## config.mk

```make
export PLATFORM = ihp-sg13g2
export DESIGN_NAME = instr_encoder
export DESIGN_NICKNAME = d
export VERILOG_FILES = /design/src/rtl/instr_encoder_pkg.sv /design/src/rtl/instr_encoder_imm_pack.sv /design/src/rtl/instr_encoder.sv
export SDC_FILE = /design/constraint.sdc
export NUM_CORES = 1
export LEC_CHECK = 0
export ABC_AREA = 1
export ABC_CLOCK_PERIOD_IN_PS = 1200
export BUFFER_PORTS_ARGS = -buffer_cell sg13g2_buf_2
export CORE_ASPECT_RATIO = 0.8
export CORE_MARGIN = 18
export CORE_UTILIZATION = 40
export DETAILED_ROUTE_END_ITERATION = 8
export SLEW_MARGIN = 20
export SYNTH_ARGS = -nofsm -noshare
export SYNTH_HDL_FRONTEND = slang
export SYNTH_SLANG_ARGS = --single-unit
```

## constraint.sdc

```tcl
create_clock -name clk -period 1.2 [get_ports clk]
set_input_delay 0 -clock clk [delete_from_list [all_inputs] [get_ports clk]]
set_output_delay 0 -clock clk [all_outputs]
set_load 0.02 [all_outputs]
```

## src/rtl/instr_encoder_pkg.sv

```systemverilog
// Shared definitions for the RV32I field-level encoder: format codes, opcodes,
// FSM states and the latched field bundle.
package instr_encoder_pkg;

    localparam logic [2:0] FMT_I = 3'b000;
    localparam logic [2:0] FMT_S = 3'b001;
    localparam logic [2:0] FMT_B = 3'b010;
    localparam logic [2:0] FMT_U = 3'b011;
    localparam logic [2:0] FMT_J = 3'b100;
    localparam logic [2:0] FMT_R = 3'b101;

    localparam logic [6:0] OP_R   = 7'b0110011;
    localparam logic [6:0] OP_I   = 7'b0010011;
    localparam logic [6:0] OP_S   = 7'b0100011;
    localparam logic [6:0] OP_B   = 7'b1100011;
    localparam logic [6:0] OP_LUI = 7'b0110111;
    localparam logic [6:0] OP_JAL = 7'b1101111;

    typedef enum logic [1:0] {
        ST_IDLE = 2'd0,
        ST_ENC  = 2'd1,
        ST_WR   = 2'd2,
        ST_FULL = 2'd3
    } state_e;

    typedef struct packed {
        logic [2:0]  fmt;
        logic [6:0]  opcode;
        logic [2:0]  funct3;
        logic [6:0]  funct7;
        logic [4:0]  rd;
        logic [4:0]  rs1;
        logic [4:0]  rs2;
        logic [31:0] imm;
    } fields_t;

endpackage

```

## src/rtl/instr_encoder_imm_pack.sv

```systemverilog
// Combinational packer: scatters the immediate and register fields into an
// RV32I word, the exact inverse of the immediate generator's gather.
module imm_pack
    import instr_encoder_pkg::*;
(
    input  fields_t     f,
    output logic [31:0] word,
    output logic        illegal
);

    always_comb begin
        word    = '0;
        illegal = 1'b0;
        case (f.fmt)
            FMT_R: word = {f.funct7, f.rs2, f.rs1, f.funct3, f.rd, f.opcode};
            FMT_I: word = {f.imm[11:0], f.rs1, f.funct3, f.rd, f.opcode};
            FMT_S: word = {f.imm[11:5], f.rs2, f.rs1, f.funct3, f.imm[4:0], f.opcode};
            FMT_B: begin
                word    = {f.imm[12], f.imm[10:5], f.rs2, f.rs1, f.funct3,
                           f.imm[4:1], f.imm[11], f.opcode};
                // Branch targets are halfword multiples; bit 0 has no slot.
                illegal = f.imm[0];
            end
            FMT_U: word = {f.imm[31:12], f.rd, f.opcode};
            FMT_J: begin
                word    = {f.imm[20], f.imm[10:1], f.imm[11], f.imm[19:12],
                           f.rd, f.opcode};
                illegal = f.imm[0];
            end
            default: illegal = 1'b1;
        endcase
    end

endmodule

```

## src/rtl/instr_encoder.sv

```systemverilog
// Field-bundle to instruction-memory loader: accept, encode, write at an
// auto-incrementing address, and stop when the memory window is full.
module instr_encoder
    import instr_encoder_pkg::*;
#(
    parameter int n      = 32,
    parameter int DEPTH  = 64,
    parameter int ADDR_W = 6
) (
    input  logic              clk,
    input  logic              rst,
    input  logic              flush,
    input  logic              in_valid,
    output logic              in_ready,
    input  logic [2:0]        fmt,
    input  logic [6:0]        opcode,
    input  logic [2:0]        funct3,
    input  logic [6:0]        funct7,
    input  logic [4:0]        rd,
    input  logic [4:0]        rs1,
    input  logic [4:0]        rs2,
    input  logic [n-1:0]      imm,
    output logic              wr_en,
    output logic [ADDR_W-1:0] wr_addr,
    output logic [n-1:0]      wr_data,
    output logic [ADDR_W:0]   count,
    output logic              full,
    output logic              err
);

    localparam logic [ADDR_W:0] LAST_SLOT = (ADDR_W+1)'(DEPTH - 1);

    state_e            state_q, state_d;
    fields_t           fields_q, fields_d;
    logic [n-1:0]      wr_data_q, wr_data_d;
    logic [ADDR_W-1:0] wr_addr_q, wr_addr_d;
    logic [ADDR_W:0]   count_q, count_d;
    logic              err_q, err_d;

    logic [31:0] enc_word;
    logic        enc_illegal;

    imm_pack u_imm_pack (
        .f       (fields_q),
        .word    (enc_word),
        .illegal (enc_illegal)
    );

    // Flush wins over a same-cycle handshake, so never advertise ready then.
    assign in_ready = (state_q == ST_IDLE) && !flush;
    assign wr_en    = (state_q == ST_WR);
    assign full     = (state_q == ST_FULL);
    assign wr_addr  = wr_addr_q;
    assign wr_data  = wr_data_q;
    assign count    = count_q;
    assign err      = err_q;

    always_comb begin
        state_d   = state_q;
        fields_d  = fields_q;
        wr_data_d = wr_data_q;
        wr_addr_d = wr_addr_q;
        count_d   = count_q;
        err_d     = 1'b0;
        case (state_q)
            ST_IDLE: begin
                if (in_valid && in_ready) begin
                    fields_d.fmt    = fmt;
                    fields_d.opcode = opcode;
                    fields_d.funct3 = funct3;
                    fields_d.funct7 = funct7;
                    fields_d.rd     = rd;
                    fields_d.rs1    = rs1;
                    fields_d.rs2    = rs2;
                    fields_d.imm    = imm;
                    state_d         = ST_ENC;
                end
            end
            ST_ENC: begin
                if (enc_illegal) begin
                    err_d   = 1'b1;
                    state_d = ST_IDLE;
                end else begin
                    wr_data_d = enc_word;
                    // The write pointer is the low bits of count; count never exceeds DEPTH.
                    wr_addr_d = count_q[ADDR_W-1:0];
                    state_d   = ST_WR;
                end
            end
            ST_WR: begin
                count_d = count_q + 1'b1;
                state_d = (count_q == LAST_SLOT) ? ST_FULL : ST_IDLE;
            end
            ST_FULL: state_d = ST_FULL;
            default: state_d = ST_IDLE;
        endcase
        if (flush) begin
            state_d   = ST_IDLE;
            count_d   = '0;
            wr_addr_d = '0;
            err_d     = 1'b0;
        end
    end

    always_ff @(posedge clk) begin
        if (rst) begin
            state_q   <= ST_IDLE;
            fields_q  <= '0;
            wr_data_q <= '0;
            wr_addr_q <= '0;
            count_q   <= '0;
            err_q     <= 1'b0;
        end else begin
            state_q   <= state_d;
            fields_q  <= fields_d;
            wr_data_q <= wr_data_d;
            wr_addr_q <= wr_addr_d;
            count_q   <= count_d;
            err_q     <= err_d;
        end
    end

endmodule

```

# Word-level counts from Yosys, hierarchy flattened
# Index checks and enable logic that the tools add are counted.
# classes
addsub	1
n_mul	0
eq_ne	10
magnitude_cmp	0
bitwise_logic	2
mux	7
n_div	0
shifts	0
reduce_logical	11
# ops
op	count
$pmux W32 S6	1
$pmux W2 S4	1
$add A7 B1 Y7 const B	1
$eq A7 B6 Y1 const B	1
$eq A3 B2 Y1 const B	2
$eq A3 B3 Y1 const B	2
$mux W2	3
$eq A2 B2 Y1 const B	2
$reduce_and A2 Y1	2
$reduce_or A2 Y1	2
$reduce_or A4 Y1	1
$eq A3 B1 Y1 const B	1
$logic_not A3 Y1	1
$reduce_or A3 Y1	1
$eq A2 B1 Y1 const B	1
$logic_and A1 B1 Y1	2
$logic_not A2 Y1	1
$ne A2 B1 Y1 const B	1
$not A1 Y1	2
$pmux W1 S2	1
$logic_not A1 Y1	1
$mux W1	1
# word_totals
out_inout_bits	49
ramBits	0
reg_bits	115
romBits	0
latchBits	0
memories	0

# Logic depth before layout (Yosys ltp)
# Gate-level depths: netlist of run 1.
# logic_depth
word_depth	5
mapped_depth	11
ltp_nobuf	8

# Cells and area by module
# Synthesis of run 1 repeated with hierarchy kept, for this count alone.
# unflattened
hier_cells	644
area_unflattened_um2	10641.5
# by_module_without_submodules
module	cells_per_inst	n_inst	area_each_um2
instr_encoder	514	1	9512.9
imm_pack	130	1	1128.6

# Worst setup path before layout of run 1
# OpenSTA, ideal clock, no wires.
# synth_timing
kind	register -> register
from	register state_q[1]
to	register fields_q[0] (netlist bit)
setup_ns	0.122
synth_period_minus_slack_ns	1.016
arrival_time_ns	0.894
required_time_ns	1.078
path_stages_with_launch	8
path_slack_ns	0.184
path_cell_list	dfrbpq_1 buf_8 nor3_2 nand2_2 buf_16 buf_16 buf_16 a21oi_2
# synth_via
elab_chain_len	4
# synth_lines
item	line	text
start: declaration	instr_encoder.sv:33	state_e state_q, state_d;
start signal: assignment	instr_encoder.sv:114	state_q <= state_d;
$logic_not A2 Y1	instr_encoder.sv:50	assign in_ready = (state_q == ST_IDLE) && !flush;
$logic_and A1 B1 Y1	instr_encoder.sv:50	
via in_ready	instr_encoder.sv:14	output logic in_ready,
$logic_and A1 B1 Y1	instr_encoder.sv:67	if (in_valid && in_ready) begin
$reduce_and A2 Y1 (no line)	n/a	
end signal: assignment	instr_encoder.sv:115	fields_q <= fields_d;
end: declaration	instr_encoder.sv:34	fields_t fields_q, fields_d;
# The timed path passes the listed nets, and every way through them passes these cells.
# A chain may end at the register's enable or synchronous reset.

# Worst setup path in the final report of run 1
# layout_timing
from	register state_q[0]
to	register fields_q[45] (netlist bit)
# layout_via
elab_chain_len	4
# layout_lines
item	line
$logic_not A2 Y1 *	instr_encoder.sv:50, instr_encoder.sv:65
$logic_and A1 B1 Y1	instr_encoder.sv:50
$logic_and A1 B1 Y1	instr_encoder.sv:67
$reduce_and A2 Y1 (no line) *	n/a
# Mark *: on every way between the ends. The rest lies on a longest branch, timed or not.

==> results of run 1 <==
==> worst min-delay path by stage <==
stage	slack, ns	depth (start not counted)	endpoint
6_report	0.21	3	wr_data[5]
4_1_cts	0.16	3	wr_data[5]
3_3_place_gp	0.19	2	wr_data[5]
3_5_place_dp	0.19	2	wr_data[5]
5_1_grt	0.19	4	fields_q[16]
2_1_floorplan	0.04	1	in_ready
==> kinds of logic (layout without fill, tap and decap cells) <==
logic type,Yosys count,in the layout
and+or+nand+nor,278,278
AOI/OAI and AO/OA,156,156
DFF,115,115
other,1,115
buffers and inverters,123,403
==> power by group through the flow <==
stage	Clock, uW	Combinational, uW	Sequential, uW
CTS	5590	1070	5540
floorplan	0	718	5600
detailed placement	0	923	5580
global placement	0	917	5580
global route	5810	1180	5560
finish	5540	1070	5550
==> registers in the layout, summed over array words and instances, names as in the netlist <==
register	cells
wr_addr	6
state_q	2
err	1
wr_data	32
fields_q	67
count	7
==> routing by layer <==
metal   routed length (um)  vias up
Metal5                   0        -
Metal4                 242        0
Metal2               12600     2220
Metal1                   -     2899
Metal3               11000       45
==> stage by stage <==
| step | instances | TNS [ns] | setup slack [ns] | util [%] | instance area [sq um] |
|---|---|---|---|---|---|
| after floorplan | 787 | 0 | 0.184 | - | 12500 |
| after global placement | 931 | 0 | 0.0789 | 45.7 | 13200 |
| after detailed placement | 932 | 0 | 0.0300 | 45.7 | 13200 |
| after CTS | 1064 | 0 | 0.0254 | 55.2 | 15900 |
| after global routing | 1067 | -0.0184 | -0.0184 | 55.3 | 15900 |
| final | 1067 | 0 | 0.0836 | 55.3 | 15900 |
==> worst min-delay path, cell delays in order <==
cell	delay [ns]
dlygate4sd3_1	0.36
buf_2	0.13
nor3_2	0.05
==> repair_timing <==
item / CTS / global route
setup buffers: 0 / 3
hold buffers: 70 / 0
endpoints found under the setup margin: 0 / 17
hold endpoints to repair: 80 / 0
resized for setup: 0 / 3
==> layout by cell type (no fill, tap or decap), drive strengths merged, types with 18 or more instances in the layout <==
cell	count
inv	91
nand2	90
buf	242
nor3	18
nand2b	26
o21ai	71
tiehi	115
a21oi	85
nor2	118
nand3	20
dfrbpq	115
dlygate4sd3	70
==> cell type report <==
class,count,area (sq um)
flip-flops and latches,115,5640
tie cells,115,835
inverters,78,461
fillers,1591,12900
multi-input cells,434,4360
clock buffers,49,1500
repair buffers,263,3080
clock inverters,13,70.8
==> flow_summary_export.csv, run 1 <==
group,metric,value,unit
timing,fin_crit,1.12,ns
worst_setup_path,critPathMostFrequentCell,"buf_4",
worst_setup_path,path_class,"reg -> reg",
grt,grt_pass1_wl,37.1,mm
power,p_clk_share,45.6,%
floorplanning,core,0.0288,sq mm
grt,grt_max_degree,17,
synthesis,synth-xor-area-share,0,%
timing,setup-violations-final,0,
routing,route.vias.total,5164,
grt,grtUsagemetal2,18.0,%
power,swShare,18.1,%
routing,firstDrtPassIters,4,
worst_setup_path,ff2ff_setup_slack,0.08,ns
clocking,cts_root_buf,"buf_8",
grt,grt_usage,7.60,%
worst_setup_path,setup.worst_path.end,"fields_q[45]",
clocking,clk_pin_slew,0.02,ns
placed_design,hpwl,18.2,mm
finish,n_antenna_cell,0,
synthesis,yosysMostFrequentCell,"dfrbpq_1",
finish,final_nets,1127,
floorplanning,rows,40,
flow_run,maxCapViolCount,0,
timing,worstMarginPinSlew,0.239,ns
floorplanning,die_area,0.0430,sq mm
worst_setup_path,cp.depth,6,
worst_setup_path,crit_start,"state_q[0]",
timing,maxSlewViolCount,0,
power,switchingPower,2200,uW
worst_hold_path,hp-class,"in -> reg",
clocking,htreeDepth,5,
placed_design,gp_congestion,0.503,
synthesis,yosysSeqAreaShare,48.1,%
power,p_int,9950,uW
power,totalPowerFinal,12200,uW
floorplanning,die_h,189,um
timing,timing.fmax,896,MHz
worst_setup_path,cp.required,1.44,ns
placed_design,io_buffers,119,
synthesis,synth-simple-area-share,22.3,%
worst_setup_path,worstPathArrival,1.36,ns
power,p_leak,0.930,uW
power,power_frac_seq,45.6,%
routing,drt_iter0_markers,175,
power,combPwrFrac,8.8,%
timing,final.period_utilization,93.0,%
power,power_density,762,mW/mm^2
synthesis,synth.area.mux_share,0,%
synthesis,syn_area,0.0117,sq mm
grt,grt_pass1_vias,5561,
floorplanning,start_util,40.6,%
synthesis,yosysTopAreaCellShare,48.1,%
worst_hold_path,worstHoldStart,"rst",
floorplanning,dieWidth,227,um
worst_setup_path,slowest_delay,0.21,ns
clocking,clkLatencyLatePin,0.37,ns
synthesis,synthTopCellsByArea,"dfrbpq_1 48%, a21oi_2 7.7%, buf_16 7.0%",
synthesis,synth_compound_area_share,15.0,%
worst_setup_path,critical-path-top-delay-family,"simple AND/OR/NAND/NOR gates",
worst_setup_path,timing.rr.end,"fields_q[45]",
finish,area_growth,36.2,%
timing,drv_fanout,1,
worst_setup_path,crit_buf_inv,2,
worst_setup_path,cp-start-kind,"flip-flop",
synthesis,ys_types,26,
worst_setup_path,critPathMaxFanout,8,
clocking,ctsLongestPathBuffers,3,
worst_setup_path,worstPathCellList,"nor3_2 > nand2_2 > buf_4 > buf_4 > o21ai_1 > a21oi_2",
timing,slew_headroom,90.5,%
routing,wl,23.9,mm
power,max-vdd-ir-drop,21600,uV
synthesis,yosysTopAreaCell,"dfrbpq_1",
outcome,failed_checks,"max-fanout violations",
timing,finalClockSkew,0.00487,ns
floorplanning,ios,120,
synthesis,synth_common_cells,"115 x dfrbpq_1, 81 x nor2_1, 72 x inv_1",
worst_setup_path,ff2ff_path_depth,6,
timing,hold_viol,0,
finish,drive_above_1_share,35.7,%
worst_setup_path,cp-end-kind,"flip-flop",
outcome,outcome,"finished, violations left",
synthesis,ys_ff_latch,115,
worst_setup_path,slowest_stage,"nand2_2",
synthesis,synthFlopType,"dfrbpq_1",
synthesis,synthCells,673,
worst_setup_path,reg2reg_from,"state_q[0]",
routing,antenna_left,0,
clocking,clock-sinks,115,
grt,metal4_usage,0,%
synthesis,syn_avg_cell_area,17.4,sq um
clocking,cts_buffers,49,
grt,metal3_usage,12.9,%
synthesis,synth_warnings,1,
routing,viasPerCell,4.84,
routing,drcViolationCount,0,
clocking,tritoncts,"done",
timing,whs,0.207,ns
grt,top_usage_layer,"Metal2",
floorplanning,tapCellCount,0,
grt,antenna_found_initial,0,
synthesis,synth_comb_area_leader,"simple AND/OR/NAND/NOR gates",
routing,routedWlPerCell,22.4,um
grt,overflow,0,
Power figures use the tool's default switching activity.
==> inputs of run 2 (changes only) <==
--- a/config.mk
+++ b/config.mk
@@ -10,8 +10,9 @@
 export BUFFER_PORTS_ARGS = -buffer_cell sg13g2_buf_2
 export CORE_ASPECT_RATIO = 0.8
 export CORE_MARGIN = 18
-export CORE_UTILIZATION = 40
+export CORE_UTILIZATION = 57
 export DETAILED_ROUTE_END_ITERATION = 8
+export PLACE_DENSITY = 0.82
 export SLEW_MARGIN = 20
 export SYNTH_ARGS = -nofsm -noshare
 export SYNTH_HDL_FRONTEND = slang
==> run 2 against run 1 <==
- the run still ends with max-fanout violations unresolved
- via count grew 12%
- clock skew grew 0.0041 ns
- non-clock buffer count shrank 1
- worst hold slack gained 0.0072 ns
- register-to-register slack lost 0.04 ns
- cell count is essentially flat
- die area shrank 25%
- sequential share of layout area grew 0.32 points
- global-route usage grew 3.6 points
- fmax shrank 3.5%
- sequential cell count is the same
- routed wire length grew 12%
==> flow_summary_export.csv, run 2 (same netlist as run 1, synthesis figures left out) <==
group,metric,value,unit
worst_setup_path,cp-start-kind,"flip-flop",
finish,final_nets,1126,
power,power_density,775,mW/mm^2
timing,setup-violations-final,0,
worst_setup_path,worstPathArrival,1.37,ns
floorplanning,core,0.0199,sq mm
routing,routedWlPerCell,25.2,um
worst_setup_path,critical-path-top-delay-family,"buffers and inverters",
worst_setup_path,cp-end-kind,"flip-flop",
worst_setup_path,path_class,"reg -> reg",
routing,drt_iter0_markers,409,
grt,grt_max_degree,17,
routing,route.vias.total,5771,
floorplanning,die_area,0.0322,sq mm
finish,largest_reg_flops,67,
grt,grt_usage,11.2,%
floorplanning,rows,33,
timing,maxSlewViolCount,0,
routing,firstDrtPassIters,4,
grt,grt_pass1_vias,5630,
finish,filler_cell_count,724,
placed_design,gp_congestion,0.539,
timing,final.period_utilization,96.4,%
floorplanning,dieWidth,196,um
finish,final_common_cell,"buf_2",
outcome,failed_checks,"max-fanout violations",
routing,dr_wl_metal4,1.47,mm
clocking,clk_pin_slew,0.02,ns
clocking,tritoncts,"done",
clocking,cts_buffers,49,
finish,max_flop_register,"fields_q",
finish,layout_common_cells,"131 x buf_2, 115 x tiehi, 112 x dfrbpq_1",
timing,hold_viol,0,
timing,slew_headroom,90.2,%
flow_run,maxCapViolCount,0,
clocking,ctsLongestPathBuffers,3,
timing,drv_fanout,1,
worst_setup_path,slowest_delay,0.23,ns
finish,area_growth,35.0,%
timing,timing.fmax,864,MHz
placed_design,hpwl,17.5,mm
power,max-vdd-ir-drop,26300,uV
grt,antenna_found_initial,0,
power,p_leak,0.417,uW
worst_setup_path,cp.required,1.42,ns
worst_setup_path,critPathMaxFanout,8,
routing,viasPerCell,5.41,
clocking,cts_root_buf,"buf_8",
routing,drcViolationCount,0,
worst_setup_path,slowest_stage,"dfrbpq_1",
routing,antenna_left,0,
finish,post-route-util,79.3,%
worst_setup_path,critPathMostFrequentCell,"buf_1",
outcome,outcome,"finished, violations left",
timing,worstMarginPinSlew,0.245,ns
worst_setup_path,worstPathCellList,"nor3_2 > nand2_2 > buf_8 > buf_1 > buf_1 > a21oi_1",
finish,final_area,0.0158,sq mm
placed_design,io_buffers,119,
routing,routed-wl-metal3,10.9,mm
placed_design,place_area,0.0130,sq mm
worst_hold_path,hp-class,"in -> reg",
placed_design,pre_cts_ws,0.0258,ns
clocking,clkLatencyLatePin,0.37,ns
routing,wl,26.8,mm
finish,n_antenna_cell,0,
floorplanning,die_h,164,um
worst_setup_path,crit_buf_inv,3,
finish,drive_above_1_share,35.2,%
timing,tns,0,ns
clocking,clock-sinks,115,
grt,overflow,0,
power,totalPowerFinal,12200,uW
timing,final.setup.worst_slack,0.0432,ns
timing,finalClockSkew,0.00900,ns
floorplanning,tapCellCount,0,
floorplanning,start_util,58.7,%
clocking,htreeDepth,5,
routing,metal2_length,14.4,mm
floorplanning,ios,120,
grt,grt_pass1_wl,40.5,mm
timing,fin_crit,1.16,ns
==> run 2: per-layer routing <==
layer,vias up,share of wire (%),global-route usage (%)
Metal3,240,41,16.0
Metal5,-,0.14,0
Metal2,2637,54,31.0
Metal4,5,5.5,0.0570
Metal1,2889,-,-
==> run 2: per-stage QoR <==
stage	hold slack, ns	cells
after floorplan	0.0420	787
after global placement	0.204	930
after detailed placement	0.203	930
after CTS	0.188	1062
after global routing	0.194	1066
final	0.214	1066
==> run 2: worst paths after layout <==
kind | start | end | slack (ns) | cells after the start
hold reg to reg | fields_q[14] | fields_q[14] | 0.29 | 2
setup reg to reg | state_q[1] | fields_q[33] | 0.04 | 6
hold / removal | flush | count[6] | 0.21 | 5
setup / recovery | state_q[1] | fields_q[33] | 0.04 | 6
==> run 2: area by class of cell <==
class	count	area (sq um)	area share, %
inverter	78	461	2.92
clock buffer	49	1500	9.52
sequential	115	5640	35.7
multi-input combinational	434	4360	27.6
tie	115	835	5.28
clock inverter	13	70.8	0.448
timing repair buffer	262	2930	18.5
==> run 2: power breakdown <==
group	switching [uW]	internal [uW]	total, uW
Sequential	82.1	5480	5560
Clock	1620	3980	5600
Combinational	612	469	1080
==> run 2: worst register-to-register path, stage by stage (launching register included) <==
cell      delay, ns
dfrbpq_1       0.23
nor3_2         0.14
nand2_2        0.09
buf_8          0.09
buf_1          0.16
buf_1          0.15
a21oi_1        0.15
==> run 2: what timing repair did <==
item | CTS | global route
endpoints found under the setup margin | 1 | 79
cloned | 0 | 0
hold endpoints to repair | 82 | 0
hold buffers | 70 | 0
pin swaps | 0 | 4
setup buffers | 0 | 4
gates resized for setup | 1 | 4
==> inputs of run 3 (changes only) <==
--- a/config.mk
+++ b/config.mk
@@ -6,7 +6,7 @@
 export NUM_CORES = 1
 export LEC_CHECK = 0
 export ABC_AREA = 1
-export ABC_CLOCK_PERIOD_IN_PS = 1200
+export ABC_CLOCK_PERIOD_IN_PS = 1250
 export BUFFER_PORTS_ARGS = -buffer_cell sg13g2_buf_2
 export CORE_ASPECT_RATIO = 0.8
 export CORE_MARGIN = 18
==> constraint.sdc (replaced) <==
create_clock -name clk -period 1.25 [get_ports clk]
set_input_delay 0 -clock clk [delete_from_list [all_inputs] [get_ports clk]]
set_output_delay 0 -clock clk [all_outputs]
set_load 0.02 [all_outputs]
==> run 3 against run 2 <==
- the flow still finishes with violations (max-fanout violations)
- utilization decreased by 0.43 points
- fmax decreased by 0.69%
- count of clock-buffer cells in the layout unchanged
- non-clock buffer count decreased by 1
- combinational power decreased by 6%
- worst hold slack got worse by 0.0019 ns
- setup slack improved by 0.042 ns
- critical path depth unchanged
- clock skew decreased by 0.0020 ns
==> flow_summary_export.csv, run 3 (same netlist as run 1, synthesis figures left out) <==
group,metric,value,unit
worst_setup_path,reg2reg_from,"state_q[1]",
worst_hold_path,hold-path-endpoint,"count[6]",
worst_setup_path,cp-end-kind,"flip-flop",
timing,hold_viol,0,
worst_setup_path,critPathMostFrequentCell,"buf_2",
worst_hold_path,whs_path_depth,5,
placed_design,io_buffers,119,
clocking,htreeDepth,5,
worst_setup_path,path_class,"reg -> reg",
grt,grt_usage,11.1,%
power,power_density,746,mW/mm^2
grt,grt_pass1_wl,39.8,mm
clocking,cts_buffers,49,
placed_design,hpwl,17.3,mm
timing,final.period_utilization,93.2,%
finish,layout_common_cells,"134 x buf_2, 115 x tiehi, 114 x dfrbpq_1",
grt,grt_max_degree,17,
finish,final_nets,1125,
finish,drive_above_1_share,34.3,%
worst_setup_path,crit_buf_inv,2,
floorplanning,tapCellCount,0,
finish,area_growth,34.3,%
floorplanning,start_util,58.7,%
power,totalPowerFinal,11700,uW
finish,final_common_cell,"buf_2",
placed_design,gp_congestion,0.543,
worst_setup_path,cp.required,1.49,ns
grt,overflow,0,
routing,route.vias.total,5632,
timing,maxSlewViolCount,0,
worst_setup_path,cp-start-kind,"flip-flop",
timing,setup-violations-final,0,
routing,drcViolationCount,0,
routing,viasPerCell,5.29,
clocking,clkLatencyLatePin,0.37,ns
timing,timing.fmax,859,MHz
timing,finalClockSkew,0.00703,ns
placed_design,pre_cts_ws,0.0541,ns
worst_setup_path,slowest_stage,"dfrbpq_1",
outcome,failed_checks,"max-fanout violations",
timing,rsz0062_at_grt,"no",
clocking,clock-sinks,115,
timing,fin_crit,1.16,ns
clocking,tritoncts,"done",
timing,drv_fanout,1,
clocking,cts_root_buf,"buf_8",
timing,slew_headroom,90.0,%
worst_setup_path,worstPathArrival,1.41,ns
floorplanning,rows,33,
worst_setup_path,critical-path-top-delay-family,"buffers and inverters",
timing,tns,0,ns
grt,grt_pass1_vias,5695,
worst_setup_path,worstPathCellList,"nor3_2 > nand2_2 > buf_2 > buf_2 > o21ai_1 > a21oi_2",
finish,largest_reg_flops,67,
outcome,outcome,"finished, violations left",
timing,worstMarginPinSlew,0.251,ns
routing,drt_iter0_markers,337,
floorplanning,die_h,164,um
worst_hold_path,worstHoldStart,"flush",
floorplanning,dieWidth,196,um
worst_setup_path,timing.rr.end,"fields_q[19]",
timing,final.setup.worst_slack,0.0853,ns
routing,antenna_left,0,
power,max-vdd-ir-drop,12500,uV
clocking,ctsLongestPathBuffers,3,
finish,n_antenna_cell,0,
worst_hold_path,hp-class,"in -> reg",
grt,antenna_found_initial,0,
floorplanning,ios,120,
power,p_leak,0.419,uW
routing,routedWlPerCell,24.7,um
worst_setup_path,cp.depth,6,
clocking,clk_pin_slew,0.02,ns
finish,max_flop_register,"fields_q",
worst_setup_path,ff2ff_setup_slack,0.09,ns
routing,wl,26.3,mm
routing,firstDrtPassIters,4,
floorplanning,core,0.0199,sq mm
worst_setup_path,critPathMaxFanout,8,
worst_setup_path,ff2ff_path_depth,6,
flow_run,maxCapViolCount,0,
worst_setup_path,slowest_delay,0.23,ns
floorplanning,die_area,0.0322,sq mm
## run 3: changes by cell type in the layout (fill, tap and decap cells not counted)
cell and delta:
buf_4 -11, dfrbpq_1 +2, buf_2 +3, buf_1 +7, dfrbpq_2 -2
## run 3: power breakdown
group	switching [uW]	internal, uW	total (uW)
clock	1550	3820	5370
combinational	579	437	1020
sequential	74.9	5260	5330
total	2200	9510	11700
## run 3: per-layer routing
metal	GRT usage, %	up-vias	routed length (um)
Metal1	-	2894	-
Metal4	0.713	4	1440
Metal3	15.9	216	10800
Metal2	29.5	2518	14100
Metal5	0	-	38
## run 3: worst min-delay path: cells and delay by family
| kind | cells | cell delay [ns] |
|---|---|---|
| buffers and inverters | 2 | 0.43 |
| and+or+nand+nor | 3 | 0.12 |
## run 3: repair_timing
item | 4_1_cts | 5_1_grt
endpoints found under the setup margin | 0 | 38
hold buffers | 70 | 0
endpoints found under the hold margin | 78 | 0
resized for setup | 0 | 5
setup buffers | 0 | 3
## run 3: cell type report
cell class	instances	area, sq um
sequential	115	5640
clock inverter	13	70.8
multi-input combinational	434	4360
inverter	78	461
tie	115	835
timing repair buffer	261	2850
clock buffer	49	1500
fill	736	4220
## run 3: worst max path at each step
stage	from	endpoint
finish	state_q[1]	fields_q[19]
global route	fields_q[66]	wr_data[22]
global placement	fields_q[64]	wr_addr[5]
CTS	fields_q[64]	wr_data[2]
floorplan	state_q[1]	fields_q[0]
detailed placement	fields_q[64]	wr_data[0]
## run 3: stage by stage
stage,hold slack [ns],std cells,util (%),instance area [sq um]
after floorplan,0.0420,787,-,12500
after global placement,0.209,929,64.9,12900
after detailed placement,0.211,930,64.9,12900
after CTS,0.191,1062,78.6,15700
after global routing,0.207,1065,78.8,15700
final,0.212,1065,78.8,15700
